[src/rtl/adpcm_decoder.sv]
// Sequential IMA-ADPCM decoder: one 4-bit code in, one saturated 16-bit PCM sample out.
// The step multiply is a shift-add spread over states B2/B1/B0, with the predictor update in UPD.
module adpcm_decoder (
  input  logic        clk,
  input  logic        rst,
  input  logic        block_enable,
  input  logic [3:0]  encPcm,
  input  logic        inValid,
  output logic        inReady,
  output logic [15:0] pcmOut,
  output logic        outValid,
  output logic [2:0]  dbg_state
);

  // Handshake: a code transfers on a rising edge where inValid && inReady are both high;
  // the sender holds encPcm stable until then, and inValid outside IDLE has no effect.

  typedef enum logic [2:0] {
    S_IDLE = 3'd0,
    S_B2   = 3'd1,
    S_B1   = 3'd2,
    S_B0   = 3'd3,
    S_UPD  = 3'd4
  } state_t;

  localparam logic [14:0] STEP [89] = '{
    15'd7,     15'd8,     15'd9,     15'd10,    15'd11,    15'd12,    15'd13,    15'd14,
    15'd16,    15'd17,    15'd19,    15'd21,    15'd23,    15'd25,    15'd28,    15'd31,
    15'd34,    15'd37,    15'd41,    15'd45,    15'd50,    15'd55,    15'd60,    15'd66,
    15'd73,    15'd80,    15'd88,    15'd97,    15'd107,   15'd118,   15'd130,   15'd143,
    15'd157,   15'd173,   15'd190,   15'd209,   15'd230,   15'd253,   15'd279,   15'd307,
    15'd337,   15'd371,   15'd408,   15'd449,   15'd494,   15'd544,   15'd598,   15'd658,
    15'd724,   15'd796,   15'd876,   15'd963,   15'd1060,  15'd1166,  15'd1282,  15'd1411,
    15'd1552,  15'd1707,  15'd1878,  15'd2066,  15'd2272,  15'd2499,  15'd2749,  15'd3024,
    15'd3327,  15'd3660,  15'd4026,  15'd4428,  15'd4871,  15'd5358,  15'd5894,  15'd6484,
    15'd7132,  15'd7845,  15'd8630,  15'd9493,  15'd10442, 15'd11487, 15'd12635, 15'd13899,
    15'd15289, 15'd16818, 15'd18500, 15'd20350, 15'd22385, 15'd24623, 15'd27086, 15'd29794,
    15'd32767
  };

  state_t              state;
  state_t              state_nxt;
  logic signed [15:0]  predictor;
  logic [6:0]          index;
  logic [14:0]         step_r;
  logic [14:0]         step_now;
  logic [3:0]          code;
  logic [15:0]         diff;
  logic                accept;
  logic signed [17:0]  sum;
  logic [15:0]         sat;
  logic signed [4:0]   adj;
  logic signed [8:0]   idx_sum;
  logic [6:0]          idx_clamp;

  assign accept   = inValid && inReady;
  assign step_now = STEP[index];

  always_ff @(posedge clk) begin
    if (rst) state <= S_IDLE;
    else     state <= state_nxt;
  end

  always_comb begin
    state_nxt = state;
    case (state)
      S_IDLE:  if (accept) state_nxt = S_B2;
      S_B2:    state_nxt = S_B1;
      S_B1:    state_nxt = S_B0;
      S_B0:    state_nxt = S_UPD;
      S_UPD:   state_nxt = S_IDLE;
      default: state_nxt = S_IDLE;
    endcase
  end

  always_comb begin
    inReady   = (state == S_IDLE) && block_enable;
    dbg_state = state;
  end

  // 18-bit signed sum leaves headroom for predictor +/- a 16-bit unsigned diff.
  always_comb begin
    if (code[3]) sum = $signed({{2{predictor[15]}}, predictor}) - $signed({2'b00, diff});
    else         sum = $signed({{2{predictor[15]}}, predictor}) + $signed({2'b00, diff});
    if (sum > 18'sd32767)       sat = 16'h7fff;
    else if (sum < -18'sd32768) sat = 16'h8000;
    else                        sat = sum[15:0];
  end

  always_comb begin
    case (code[2:0])
      3'd4:    adj = 5'sd2;
      3'd5:    adj = 5'sd4;
      3'd6:    adj = 5'sd6;
      3'd7:    adj = 5'sd8;
      default: adj = -5'sd1;
    endcase
    idx_sum = $signed({2'b00, index}) + $signed({{4{adj[4]}}, adj});
    if (idx_sum < 9'sd0)       idx_clamp = 7'd0;
    else if (idx_sum > 9'sd88) idx_clamp = 7'd88;
    else                       idx_clamp = idx_sum[6:0];
  end

  always_ff @(posedge clk) begin
    if (rst) begin
      predictor <= '0;
      index     <= '0;
      step_r    <= '0;
      code      <= '0;
      diff      <= '0;
      pcmOut    <= '0;
      outValid  <= 1'b0;
    end else begin
      outValid <= 1'b0;
      case (state)
        S_IDLE: begin
          if (accept) begin
            code   <= encPcm;
            step_r <= step_now;
            diff   <= {4'b0000, step_now[14:3]};
          end
        end
        S_B2: if (code[2]) diff <= diff + {1'b0, step_r};
        S_B1: if (code[1]) diff <= diff + {2'b00, step_r[14:1]};
        S_B0: if (code[0]) diff <= diff + {3'b000, step_r[14:2]};
        S_UPD: begin
          predictor <= sat;
          pcmOut    <= sat;
          index     <= idx_clamp;
          outValid  <= 1'b1;
        end
        default: ;
      endcase
    end
  end

endmodule

[config.mk]
export PLATFORM = ihp-sg13g2
export DESIGN_NAME = adpcm_decoder
export DESIGN_NICKNAME = d
export VERILOG_FILES = /design/src/rtl/adpcm_decoder.sv
export SDC_FILE = /design/constraint.sdc
export NUM_CORES = 1
export LEC_CHECK = 0
export ABC_AREA = 1
export BUFFER_PORTS_ARGS = -buffer_cell sg13g2_buf_2
export CAP_MARGIN = 20
export CORE_UTILIZATION = 50
export CTS_CLUSTER_SIZE = 8
export DETAILED_ROUTE_END_ITERATION = 16
export PLACE_DENSITY = 0.73
export SETUP_SLACK_MARGIN = 0.5
export SLEW_MARGIN = 20
export SYNTH_ARGS = -nofsm -noshare
export SYNTH_HDL_FRONTEND = slang
export SYNTH_SLANG_ARGS = --single-unit
[constraint.sdc]
create_clock -name clk -period 5.7 [get_ports clk]
set_clock_uncertainty 0.1 [all_clocks]
set_input_delay 0.57 -clock clk [delete_from_list [all_inputs] [get_ports clk]]
set_output_delay 0.57 -clock clk [all_outputs]
set_load 0.02 [all_outputs]
==> results.sh, run 1 <==
export IMPL_grt_pass1_vias=6035
export IMPL_period_minus_slack_ns=2.84
export IMPL_clk_latency_ns=0.30
export IMPL_min_path_type="reg2reg"
export IMPL_reg2reg_depth=26
export IMPL_dr_pass1_iters=5
export IMPL_viasPerCell=6.02
export IMPL_grt_pass1_wl_mm=37.6
export IMPL_ys_seq_area_share_pct=28.1
export IMPL_diodes=0
export IMPL_dp_final_hpwl_mm=18.1
export IMPL_fin_nets=1069
export IMPL_maxSlewHeadroom_pct=83.3
export IMPL_tap_cells=0
export IMPL_nFillCells=1256
export IMPL_setup_violations=0
export IMPL_vias=6390
export IMPL_clockBufferDepth=2
export IMPL_worstPathArrival_ns=2.92
export IMPL_cts_setup_buffers=0
export IMPL_drt_wirelength_per_cell_um=21.6
export IMPL_cp_max_fo=8
export IMPL_die_h_um=182
export IMPL_startpoint_type="flip-flop"
export IMPL_boundaryPins=29
export IMPL_p_leak_nw=601
export IMPL_status="finished with violations"
export IMPL_core_um2=21000
export IMPL_clk_pin_slew_ns=0.03
export IMPL_worstHoldPathCells=2
export IMPL_critPathCaptureType="flip-flop"
export IMPL_worst_pin_slew_ns=0.418
export IMPL_die_area_um2=33100
export IMPL_initial_utilization_pct=51.4
export IMPL_cts_made_buffers=17
export IMPL_cts_root_buf="buf_8"
export IMPL_crit_type="reg2reg"
export IMPL_min_from="diff[13]$_SDFFE_PP0P_"
export IMPL_grt_usage_pct=9.54
export IMPL_cts_tree="done"
export IMPL_fmax_mhz=352
export IMPL_final_cells=1061
export IMPL_ir_drop_v=0.0115
export IMPL_netlist_top_cells_area="dfrbpq_1, nand2_1, a21oi_1"
export IMPL_path_delay_family="simple AND/OR/NAND/NOR gates"
export IMPL_drc=0
export IMPL_reg2reg_to="predictor[9]$_SDFFE_PP0P_"
export IMPL_crit_required_ns=5.78
export IMPL_yosysWarnings=1
export IMPL_antenna_found_initial=0
export IMPL_avgSynthCellArea_um2=11.4
export IMPL_hold_viol=0
export IMPL_cts_max_level=4
export IMPL_worst_path_buf_inv=2
export IMPL_area_delta_synth_final_pct=12.5
export IMPL_placedCellCount=1042
export IMPL_timing_rr_start="code[3]$_SDFFE_PP0P_"
export IMPL_cts_hold_buffers=0
export IMPL_die_w_um=182
export IMPL_gp_congestion=0.498
export IMPL_cts_resized=0
export IMPL_slew_viol_final=0
export IMPL_syn_instance_count=946
export IMPL_grt_max_degree=17
export IMPL_first_iter_violations=515
export IMPL_antenna_left=0
export IMPL_synth_largest_area_cell="dfrbpq_1"
export IMPL_whs_endpoint="diff[13]$_SDFFE_PP0P_"
export IMPL_slowest_stage="dfrbpq_1"
export IMPL_drt_wl_total_mm=22.9
export IMPL_failed_checks="fanout limit"
export IMPL_ys_seq_elements=62
export IMPL_finalWorstSetupSlack_ns=2.86
export IMPL_synth_cell_types=38
export IMPL_drive_above_1_share_pct=10.2
export IMPL_cts_sinks=62
export IMPL_power_mw=2.02
export IMPL_r2r_slack_ns=2.86
export IMPL_grt_overflow_total=0
export IMPL_netlist_area_leader_share_pct=28.1
export IMPL_post_place_ws_ns=2.85
export IMPL_syn_area_um2=10800
export IMPL_portBuffers=28
export IMPL_setup_tns_final_ns=0
export IMPL_drv_fanout=1
export IMPL_num_rows=38
export IMPL_startpoint="code[3]$_SDFFE_PP0P_"
export IMPL_hold_ws_ns=0.206
export IMPL_p_per_area_nw_per_um2=166
export IMPL_rsz0062_at_grt="false"
export IMPL_critPathMaxStageDelay_ns=0.26
export IMPL_min_period_over_period_pct=49.9
export IMPL_max_cap_viol_count=0
==> where the power goes <==
part,total [mW],switching [mW],internal [mW]
logic,0.781,0.498,0.283
clock network,0.593,0.172,0.420
registers,0.648,0.0206,0.628
==> how the worst max path moves through the flow <==
| stage | endpoint | slack [ns] | cells past startpoint |
|---|---|---|---|
| floorplan | predictor[8]$_SDFFE_PP0P_ | 3.36 | 26 |
| global placement | predictor[8]$_SDFFE_PP0P_ | 2.89 | 24 |
| detailed placement | predictor[9]$_SDFFE_PP0P_ | 2.85 | 24 |
| CTS | predictor[9]$_SDFFE_PP0P_ | 2.85 | 24 |
| global route | predictor[9]$_SDFFE_PP0P_ | 2.51 | 26 |
| finish | predictor[9]$_SDFFE_PP0P_ | 2.86 | 26 |
==> layout by cell type, fill, tap and decap left out, types with 6 or more instances in the layout <==
master    Yosys  routed
xor2_1        9       9
nor2b_2      11      11
a21oi_1     107     107
nand2_2      20      20
tiehi         1      62
nor2b_1      19      19
inv_1       112     114
a22oi_1      14      14
a221oi_1     16      16
buf_1        30      47
nand3_1      61      61
dfrbpq_1     62      62
xnor2_1      35      35
nand2b_1     18      18
buf_2         1      28
nor2_2       21      21
o21ai_1      60      60
and2_1        7       7
buf_16        1      16
nand3b_1      6       6
nand2_1     159     159
nor3_1       15      15
nor2_1      124     124
==> per-layer routing <==
layer   share of wire (%)  wire length (um)  GRT usage, %  vias up
Metal4                7.0              1590         0.285        8
Metal3                 42              9720          14.3      264
Metal1                  -                 -             -     3287
Metal2                 50             11500          24.8     2831
Metal5               0.17                38             0        -
==> registers in the layout (all words and copies together), names as in the netlist <==
signal,count
outValid,1
predictor,16
step_r,15
diff,16
dbg_state,3
code,4
index,7
==> Yosys cell counts <==
library cell and instances:
a221oi_1 16, or2_1 1, inv_2 3, nand2b_1 18
nand2_2 20, nand3b_1 6, a21oi_2 3, or3_1 1
inv_1 112, dlygate4sd2_1 1, a21oi_1 107, inv_16 1
inv_4 2, o21ai_1 60, and3_1 5, nor3_1 15
nand4_1 3, buf_1 30, nor2_1 124, nand3_1 61
buf_8 6, and2_1 7, nor2_2 21, a22oi_1 14
xnor2_1 35, nor2b_2 11, tiehi 1, xor2_1 9
nand2_1 159, dfrbpq_1 62, buf_4 1, a21o_1 5
nor4_1 3, nor3_2 1, nand2b_2 1, buf_2 1
buf_16 1, nor2b_1 19
==> kinds of logic (layout without fill, tap and decap cells) <==
family	after synthesis	after routing	share of synthesized area, %
simple gates	476	476	36.9
compound gates	205	205	18.6
buf+inv	158	212	10.5
flops	62	62	28.1
xor+xnor	44	44	5.91
other cells	1	62	0.0672
==> worst reg2reg max path, stage delays in order, from the launching register on <==
cell	delay, ns
dfrbpq_1	0.26
buf_1	0.20
nand2_1	0.10
a21oi_2	0.08
o21ai_1	0.15
nand2_2	0.07
nand2_2	0.05
nand2_2	0.05
nand3_1	0.06
nand3_1	0.10
nand2_2	0.05
nand3_1	0.13
nand2_2	0.06
nand3_1	0.11
nand2_2	0.06
nand3_1	0.11
nand2_1	0.06
nand3_1	0.07
nand2_1	0.05
nand3_1	0.10
nand2_1	0.08
nand3_1	0.10
nand2_2	0.04
nand2_2	0.13
buf_1	0.23
nor2_2	0.10
nor2b_2	0.03
==> layout make-up <==
cell class	count	area, um2	share of cell area (%)
Sequential cell	62	3040	25.0
Clock buffer	17	749	6.16
Tie cell	62	450	3.70
Timing Repair Buffer	75	595	4.89
Inverter	118	688	5.65
Clock inverter	2	10.9	0.0895
Multi-Input combinational cell	725	6630	54.5
==> metrics by stage <==
| stage | area [um2] | utilization, % |
|---|---|---|
| 6_report | 12200 | 57.8 |
| 4_1_cts | 12200 | 57.8 |
| 3_5_place_dp | 11400 | 54.2 |
| 3_3_place_gp | 11400 | 54.2 |
| 5_1_grt | 12200 | 57.8 |
| 2_1_floorplan | 11200 | - |
Power figures use the tool's default switching activity.
==> inputs of run 2 (changes only) <==
ABC_AREA = 0   (was 1)
PLACE_DENSITY = 0.75   (was 0.73)
clock period = 2.6 ns   (was 5.7 ns; I/O delays follow)
==> run 2 against run 1 <==
Net effect: the flow still finishes with violations (fanout limit); cell count grew 19%; global-route usage rose by 0.47 points; worst hold slack got worse by 0.17 ns; critical path depth decreased by 10; flip-flop and latch count stayed put; via count increased by 26%; synthesized cell count rose by 12%; first-iteration DRC count grew 39%.
==> results.sh, run 2 <==
export IMPL_avgSynthCellArea_um2=11.9
export IMPL_cts_max_level=4
export IMPL_post_place_ws_ns=-0.0269
export IMPL_failed_checks="fanout limit"
export IMPL_dp_final_hpwl_mm=20.9
export IMPL_reg_top3="diff (16), predictor (16), step_r (15)"
export IMPL_die_w_um=194
export IMPL_nFillCells=1375
export IMPL_critPathMaxStageDelay_ns=0.29
export IMPL_tap_cells=0
export IMPL_yosysWarnings=1
export IMPL_core_um2=24500
export IMPL_layout_commonest_cell="buf_1"
export IMPL_gp_congestion=0.528
export IMPL_vias=8080
export IMPL_drc=0
export IMPL_antenna_found_initial=0
export IMPL_grt_overflow_total=0
export IMPL_setup_tns_final_ns=0
export IMPL_ir_drop_v=0.00453
export IMPL_placedInstanceArea_um2=13300
export IMPL_grt_usage_pct=10.0
export IMPL_ys_flop_type="dfrbpq_1"
export IMPL_grt_pass1_wl_mm=44.9
export IMPL_netlist_top_cells_area="dfrbpq_1, o21ai_1, a21oi_1"
export IMPL_slowest_stage="or4_1"
export IMPL_clk_pin_slew_ns=0.03
export IMPL_status="finished with violations"
export IMPL_crit_type="reg2reg"
export IMPL_path_cells="or4_1 > buf_1 > or4_1 > buf_1 > buf_2 > o21ai_1 > o21ai_1 > nand4_1 > buf_2 > a221oi_1 > o21ai_1 > a21oi_2 > a221oi_1 > buf_2 > a21o_1 > a21oi_2"
export IMPL_p_int_mw=2.49
export IMPL_antenna_left=0
export IMPL_viasPerCell=6.40
export IMPL_finalWorstSetupSlack_ns=0.0334
export IMPL_synth_largest_area_cell="dfrbpq_1"
export IMPL_final_cell_mix="buf_1, o21ai_1, nand2_1, a21oi_1, nor2_1"
export IMPL_min_path_type="in2reg"
export IMPL_synth_most_common_cell="nand2_1"
export IMPL_yosys_top_cells_count="nand2_1, o21ai_1, a21oi_1"
export IMPL_diodes=0
export IMPL_cts_made_buffers=17
export IMPL_syn_area_um2=12600
export IMPL_max_cap_viol_count=0
export IMPL_crit_required_ns=2.68
export IMPL_cts_root_buf="buf_8"
export IMPL_power_mw=3.18
export IMPL_power_frac_seq_pct=41.7
export IMPL_ys_seq_area_share_pct=24.1
export IMPL_combPwrFrac_pct=15.4
export IMPL_portBuffers=28
export IMPL_die_area_um2=37500
export IMPL_worstPathArrival_ns=2.64
export IMPL_design_area_um2=14900
export IMPL_grt_max_degree=17
export IMPL_clockBufferDepth=2
export IMPL_num_rows=41
export IMPL_first_iter_violations=714
export IMPL_fin_nets=1258
export IMPL_critPathCaptureType="flip-flop"
export IMPL_worst_pin_slew_ns=0.383
export IMPL_period_minus_slack_ns=2.57
export IMPL_cts_tree="done"
export IMPL_drt_wl_total_mm=28.3
export IMPL_grt_pass1_vias=7430
export IMPL_clk_latency_ns=0.30
export IMPL_netlist_area_leader_share_pct=24.1
export IMPL_die_h_um=194
export IMPL_setup_violations=0
export IMPL_cts_sinks=62
export IMPL_cp_max_fo=6
export IMPL_cts_hold_buffers=0
export IMPL_ys_seq_elements=62
export IMPL_maxSlewHeadroom_pct=84.7
export IMPL_startpoint_type="flip-flop"
export IMPL_boundaryPins=29
export IMPL_p_sw_uw=689
export IMPL_synth_cell_types=38
export IMPL_hold_viol=0
export IMPL_rsz0062_at_grt="true"
export IMPL_drive_above_1_share_pct=10.7
export IMPL_dr_pass1_iters=6
export IMPL_drv_fanout=1
export IMPL_p_per_area_nw_per_um2=213
export IMPL_clkPwrFrac_pct=42.9
export IMPL_drt_wirelength_per_cell_um=22.4
export IMPL_p_sw_share_pct=21.7
export IMPL_p_leak_nw=677
export IMPL_min_period_over_period_pct=98.7
export IMPL_area_delta_synth_final_pct=18.3
export IMPL_initial_utilization_pct=51.3
export IMPL_slew_viol_final=0
export IMPL_syn_instance_count=1058
export IMPL_fmax_mhz=390
-- run 2: cell count changes after synthesis, moves of 28 or more --
cell      change
nand3_1      -28
buf_1        +59
nand2_1      -35
inv_1        -67
a221oi_1     +31
o21ai_1      +61
-- run 2: routing by layer --
layer / vias to the layer above / wire length (um) / global-route usage [%]
Metal5: - / 46 / 0
Metal1: 4084 / - / -
Metal4: 9 / 2210 / 0.166
Metal2: 3609 / 14500 / 26.0
Metal3: 378 / 11600 / 15.0
-- run 2: cells by family after synthesis --
| kind of cell | Yosys count | share of synthesized area (%) |
|---|---|---|
| AND/OR/NAND/NOR | 423 | 28.9 |
| AO/OA/AOI/OAI | 336 | 27.3 |
| buffers and inverters | 156 | 9.61 |
| flip-flops | 62 | 24.1 |
| XOR/XNOR | 58 | 6.68 |
| multiplexers | 22 | 3.34 |
| other | 1 | 0.0576 |
-- run 2: final timing paths --
| kind | start | endpoint | slack (ns) | cells after the start |
|---|---|---|---|---|
| worst max-delay path | diff[2]$_SDFFE_PP0P_ | predictor[0]$_SDFFE_PP0P_ | 0.03 | 16 |
| worst min-delay path | encPcm[1] | code[1]$_SDFFE_PP0P_ | 0.03 | 3 |
| worst max register to register | diff[2]$_SDFFE_PP0P_ | predictor[0]$_SDFFE_PP0P_ | 0.03 | 16 |
| worst min register to register | step_r[9]$_SDFFE_PP0P_ | step_r[9]$_SDFFE_PP0P_ | 0.23 | 2 |
-- run 2: layout make-up --
type	instances	area [um2]	share of cell area, %
repair buffers	222	1790	12.0
inverters	46	252	1.69
flip-flops and latches	62	3050	20.4
tie cells	62	450	3.02
clock inverters	2	10.9	0.0730
multi-input cells	839	8520	57.1
clock buffers	29	836	5.61
-- run 2: critical path: cells and delay by family, from the launching register on --
family,cells,cell delay [ns]
buffers and inverters,5,0.55
AOI/OAI and AO/OA,8,0.97
DFF,1,0.18
and+or+nand+nor,3,0.64
-- run 2: timing repair --
item / CTS / global route
pin swaps: 38 / 37
setup buffers: 40 / 30
gates resized for setup: 24 / 35
endpoints found under the setup margin: 25 / 39
cloned: 0 / 0
-- run 2: power by group through the flow --
stage | combinational (mW) | clock, mW | sequential (mW)
2_1_floorplan | 0.353 | 0 | 1.33
6_report | 0.488 | 1.37 | 1.33
3_3_place_gp | 0.426 | 0 | 1.34
3_5_place_dp | 0.433 | 0 | 1.34
5_1_grt | 0.538 | 1.43 | 1.33
4_1_cts | 0.457 | 1.38 | 1.33
-- run 2: through the flow --
step	instances	hold slack (ns)	util, %
after floorplan	1119	0.196	-
after global placement	1161	0.218	54.2
after detailed placement	1161	0.219	54.2
after CTS	1232	0.0104	59.3
after global routing	1262	0.00103	60.7
final	1262	0.0315	60.7
==> inputs of run 3 (changes only) <==
CELL_PAD_IN_SITES_DETAIL_PLACEMENT = 1   (was default)
CELL_PAD_IN_SITES_GLOBAL_PLACEMENT = 1   (was default)
CORE_UTILIZATION = 44   (was 50)
PLACE_DENSITY = 0.85   (was 0.75)
TNS_END_PERCENT = 10   (was default)
==> run 3 against run 2 <==
Net effect: the flow finishes with violations (fanout limit, setup timing); clock power barely moved; register-to-register slack worse by 0.10 ns; sequential share of layout area rose by 0.69 points; fmax shrank 3.9%; final area is 3.4% lower; global-route usage increased by 0.31 points; critical path depth increased by 1; die area increased by 11%; sequential power about the same; largest cell class unchanged.
==> results.sh, run 3 (synthesized netlist as in run 2, its figures left out) <==
export IMPL_status="finished with violations"
export IMPL_failed_checks="fanout limit, setup timing"
export IMPL_gp_congestion=0.491
export IMPL_min_period_over_period_pct=103
export IMPL_die_h_um=204
export IMPL_die_w_um=204
export IMPL_maxSlewHeadroom_pct=83.4
export IMPL_crit_required_ns=2.68
export IMPL_vias=7929
export IMPL_final_cells=1215
export IMPL_startpoint_type="flip-flop"
export IMPL_drt_wirelength_per_cell_um=26.5
export IMPL_nFillCells=2183
export IMPL_period_minus_slack_ns=2.67
export IMPL_design_area_um2=14400
export IMPL_clockBufferDepth=2
export IMPL_placedCellCount=1166
export IMPL_fmax_mhz=374
export IMPL_cts_tree="done"
export IMPL_cts_made_buffers=17
export IMPL_drv_fanout=1
export IMPL_die_area_um2=41700
export IMPL_cts_root_buf="buf_8"
export IMPL_hold_viol=0
export IMPL_cts_max_level=4
export IMPL_post_place_ws_ns=-0.0989
export IMPL_finalWorstSetupSlack_ns=-0.0707
export IMPL_dp_final_hpwl_mm=24.7
export IMPL_worst_pin_slew_ns=0.417
export IMPL_metal2Wirelength_mm=17.6
export IMPL_crit_type="reg2reg"
export IMPL_wl_metal4_mm=1.64
export IMPL_antenna_left=0
export IMPL_diodes=0
export IMPL_power_mw=3.18
export IMPL_min_path_type="in2reg"
export IMPL_placedInstanceArea_um2=13300
export IMPL_fin_util_pct=51.4
export IMPL_boundaryPins=29
export IMPL_grt_max_degree=17
export IMPL_ir_drop_v=0.00561
export IMPL_p_leak_nw=778
export IMPL_p_per_area_nw_per_um2=221
export IMPL_drt_wl_total_mm=32.2
export IMPL_setup_violations=10
export IMPL_initial_utilization_pct=45.0
export IMPL_reg_top3="diff (16), predictor (16), step_r (15)"
export IMPL_clk_pin_slew_ns=0.03
export IMPL_grt_pass1_wl_mm=51.2
export IMPL_antenna_found_initial=0
export IMPL_first_iter_violations=598
export IMPL_worstPathArrival_ns=2.75
export IMPL_drc=0
export IMPL_dr_pass1_iters=5
export IMPL_core_um2=28000
export IMPL_viasPerCell=6.53
export IMPL_rsz0062_at_grt="true"
export IMPL_layout_commonest_cell="buf_1"
export IMPL_cp_max_fo=6
export IMPL_wl_metal3_mm=13.0
export IMPL_num_rows=44
export IMPL_drive_above_1_share_pct=7.08
export IMPL_clk_latency_ns=0.30
export IMPL_cts_sinks=62
export IMPL_grt_pass1_vias=7873
export IMPL_area_delta_synth_final_pct=14.2
export IMPL_grt_overflow_total=0
export IMPL_slew_viol_final=0
export IMPL_grt_usage_pct=10.3
export IMPL_max_cap_viol_count=0
export IMPL_portBuffers=28
export IMPL_fin_nets=1210
export IMPL_critPathCaptureType="flip-flop"
export IMPL_tap_cells=0
export IMPL_final_cell_mix="buf_1, nand2_1, o21ai_1, a21oi_1, nor2_1"
## run 3: power by group
part | internal (mW) | switching [mW]
clock network | 0.979 | 0.395
logic | 0.189 | 0.287
registers | 1.31 | 0.0133
total | 2.48 | 0.695
## run 3: worst max-delay path, stage by stage, from the launching register on
cell	delay [ns]
dfrbpq_2	0.18
or4_1	0.29
o21ai_1	0.15
xor2_1	0.13
buf_1	0.09
buf_1	0.06
nor2_1	0.12
nor3_1	0.07
and3_2	0.13
nor3_2	0.18
a221oi_1	0.12
o21ai_1	0.20
a21oi_2	0.11
a221oi_1	0.18
buf_4	0.18
buf_1	0.08
a21o_1	0.11
a21oi_2	0.06
## run 3: metrics by stage
| stage | setup TNS (ns) | hold slack, ns |
|---|---|---|
| 6_report | -0.258 | 0.0316 |
| 5_1_grt | -3.59 | 0.0175 |
| 4_1_cts | 0 | 0.00668 |
| 3_5_place_dp | -0.484 | 0.221 |
| 3_3_place_gp | -0.00556 | 0.216 |
| 2_1_floorplan | 0 | 0.196 |
## run 3: layout make-up
class | instances | area, um2 | area share, %
clock inverter | 2 | 10.9 | 0.0756
sequential | 62 | 3040 | 21.1
inverter | 46 | 252 | 1.75
multi-input combinational | 839 | 8390 | 58.3
timing repair buffer | 174 | 1410 | 9.79
tie | 62 | 450 | 3.13
clock buffer | 30 | 844 | 5.86
## run 3: path summary, 6_finish.rpt
kind | from | to | slack [ns] | cells past startpoint
setup / recovery | diff[1]$_SDFFE_PP0P_ | predictor[0]$_SDFFE_PP0P_ | -0.07 | 17
hold / removal | encPcm[2] | code[2]$_SDFFE_PP0P_ | 0.03 | 3
setup reg to reg | diff[1]$_SDFFE_PP0P_ | predictor[0]$_SDFFE_PP0P_ | -0.07 | 17
hold reg to reg | step_r[9]$_SDFFE_PP0P_ | step_r[9]$_SDFFE_PP0P_ | 0.23 | 2
## run 3: repair_timing
item,CTS,global route
hold buffers,0,0
setup buffers,10,7
gates resized for setup,7,13
pin swaps,14,18
cloned,0,0
setup endpoints to repair,25,30
endpoints found under the hold margin,0,0
## run 3: layer usage
metal / vias to the layer above / GRT usage (%) / part of all wire [%]
Metal2: 3675 / 27.9 / 54
Metal3: 262 / 14.7 / 40
Metal4: 4 / 0.160 / 5.1
Metal5: - / 0 / 0.11
Metal1: 3988 / - / -
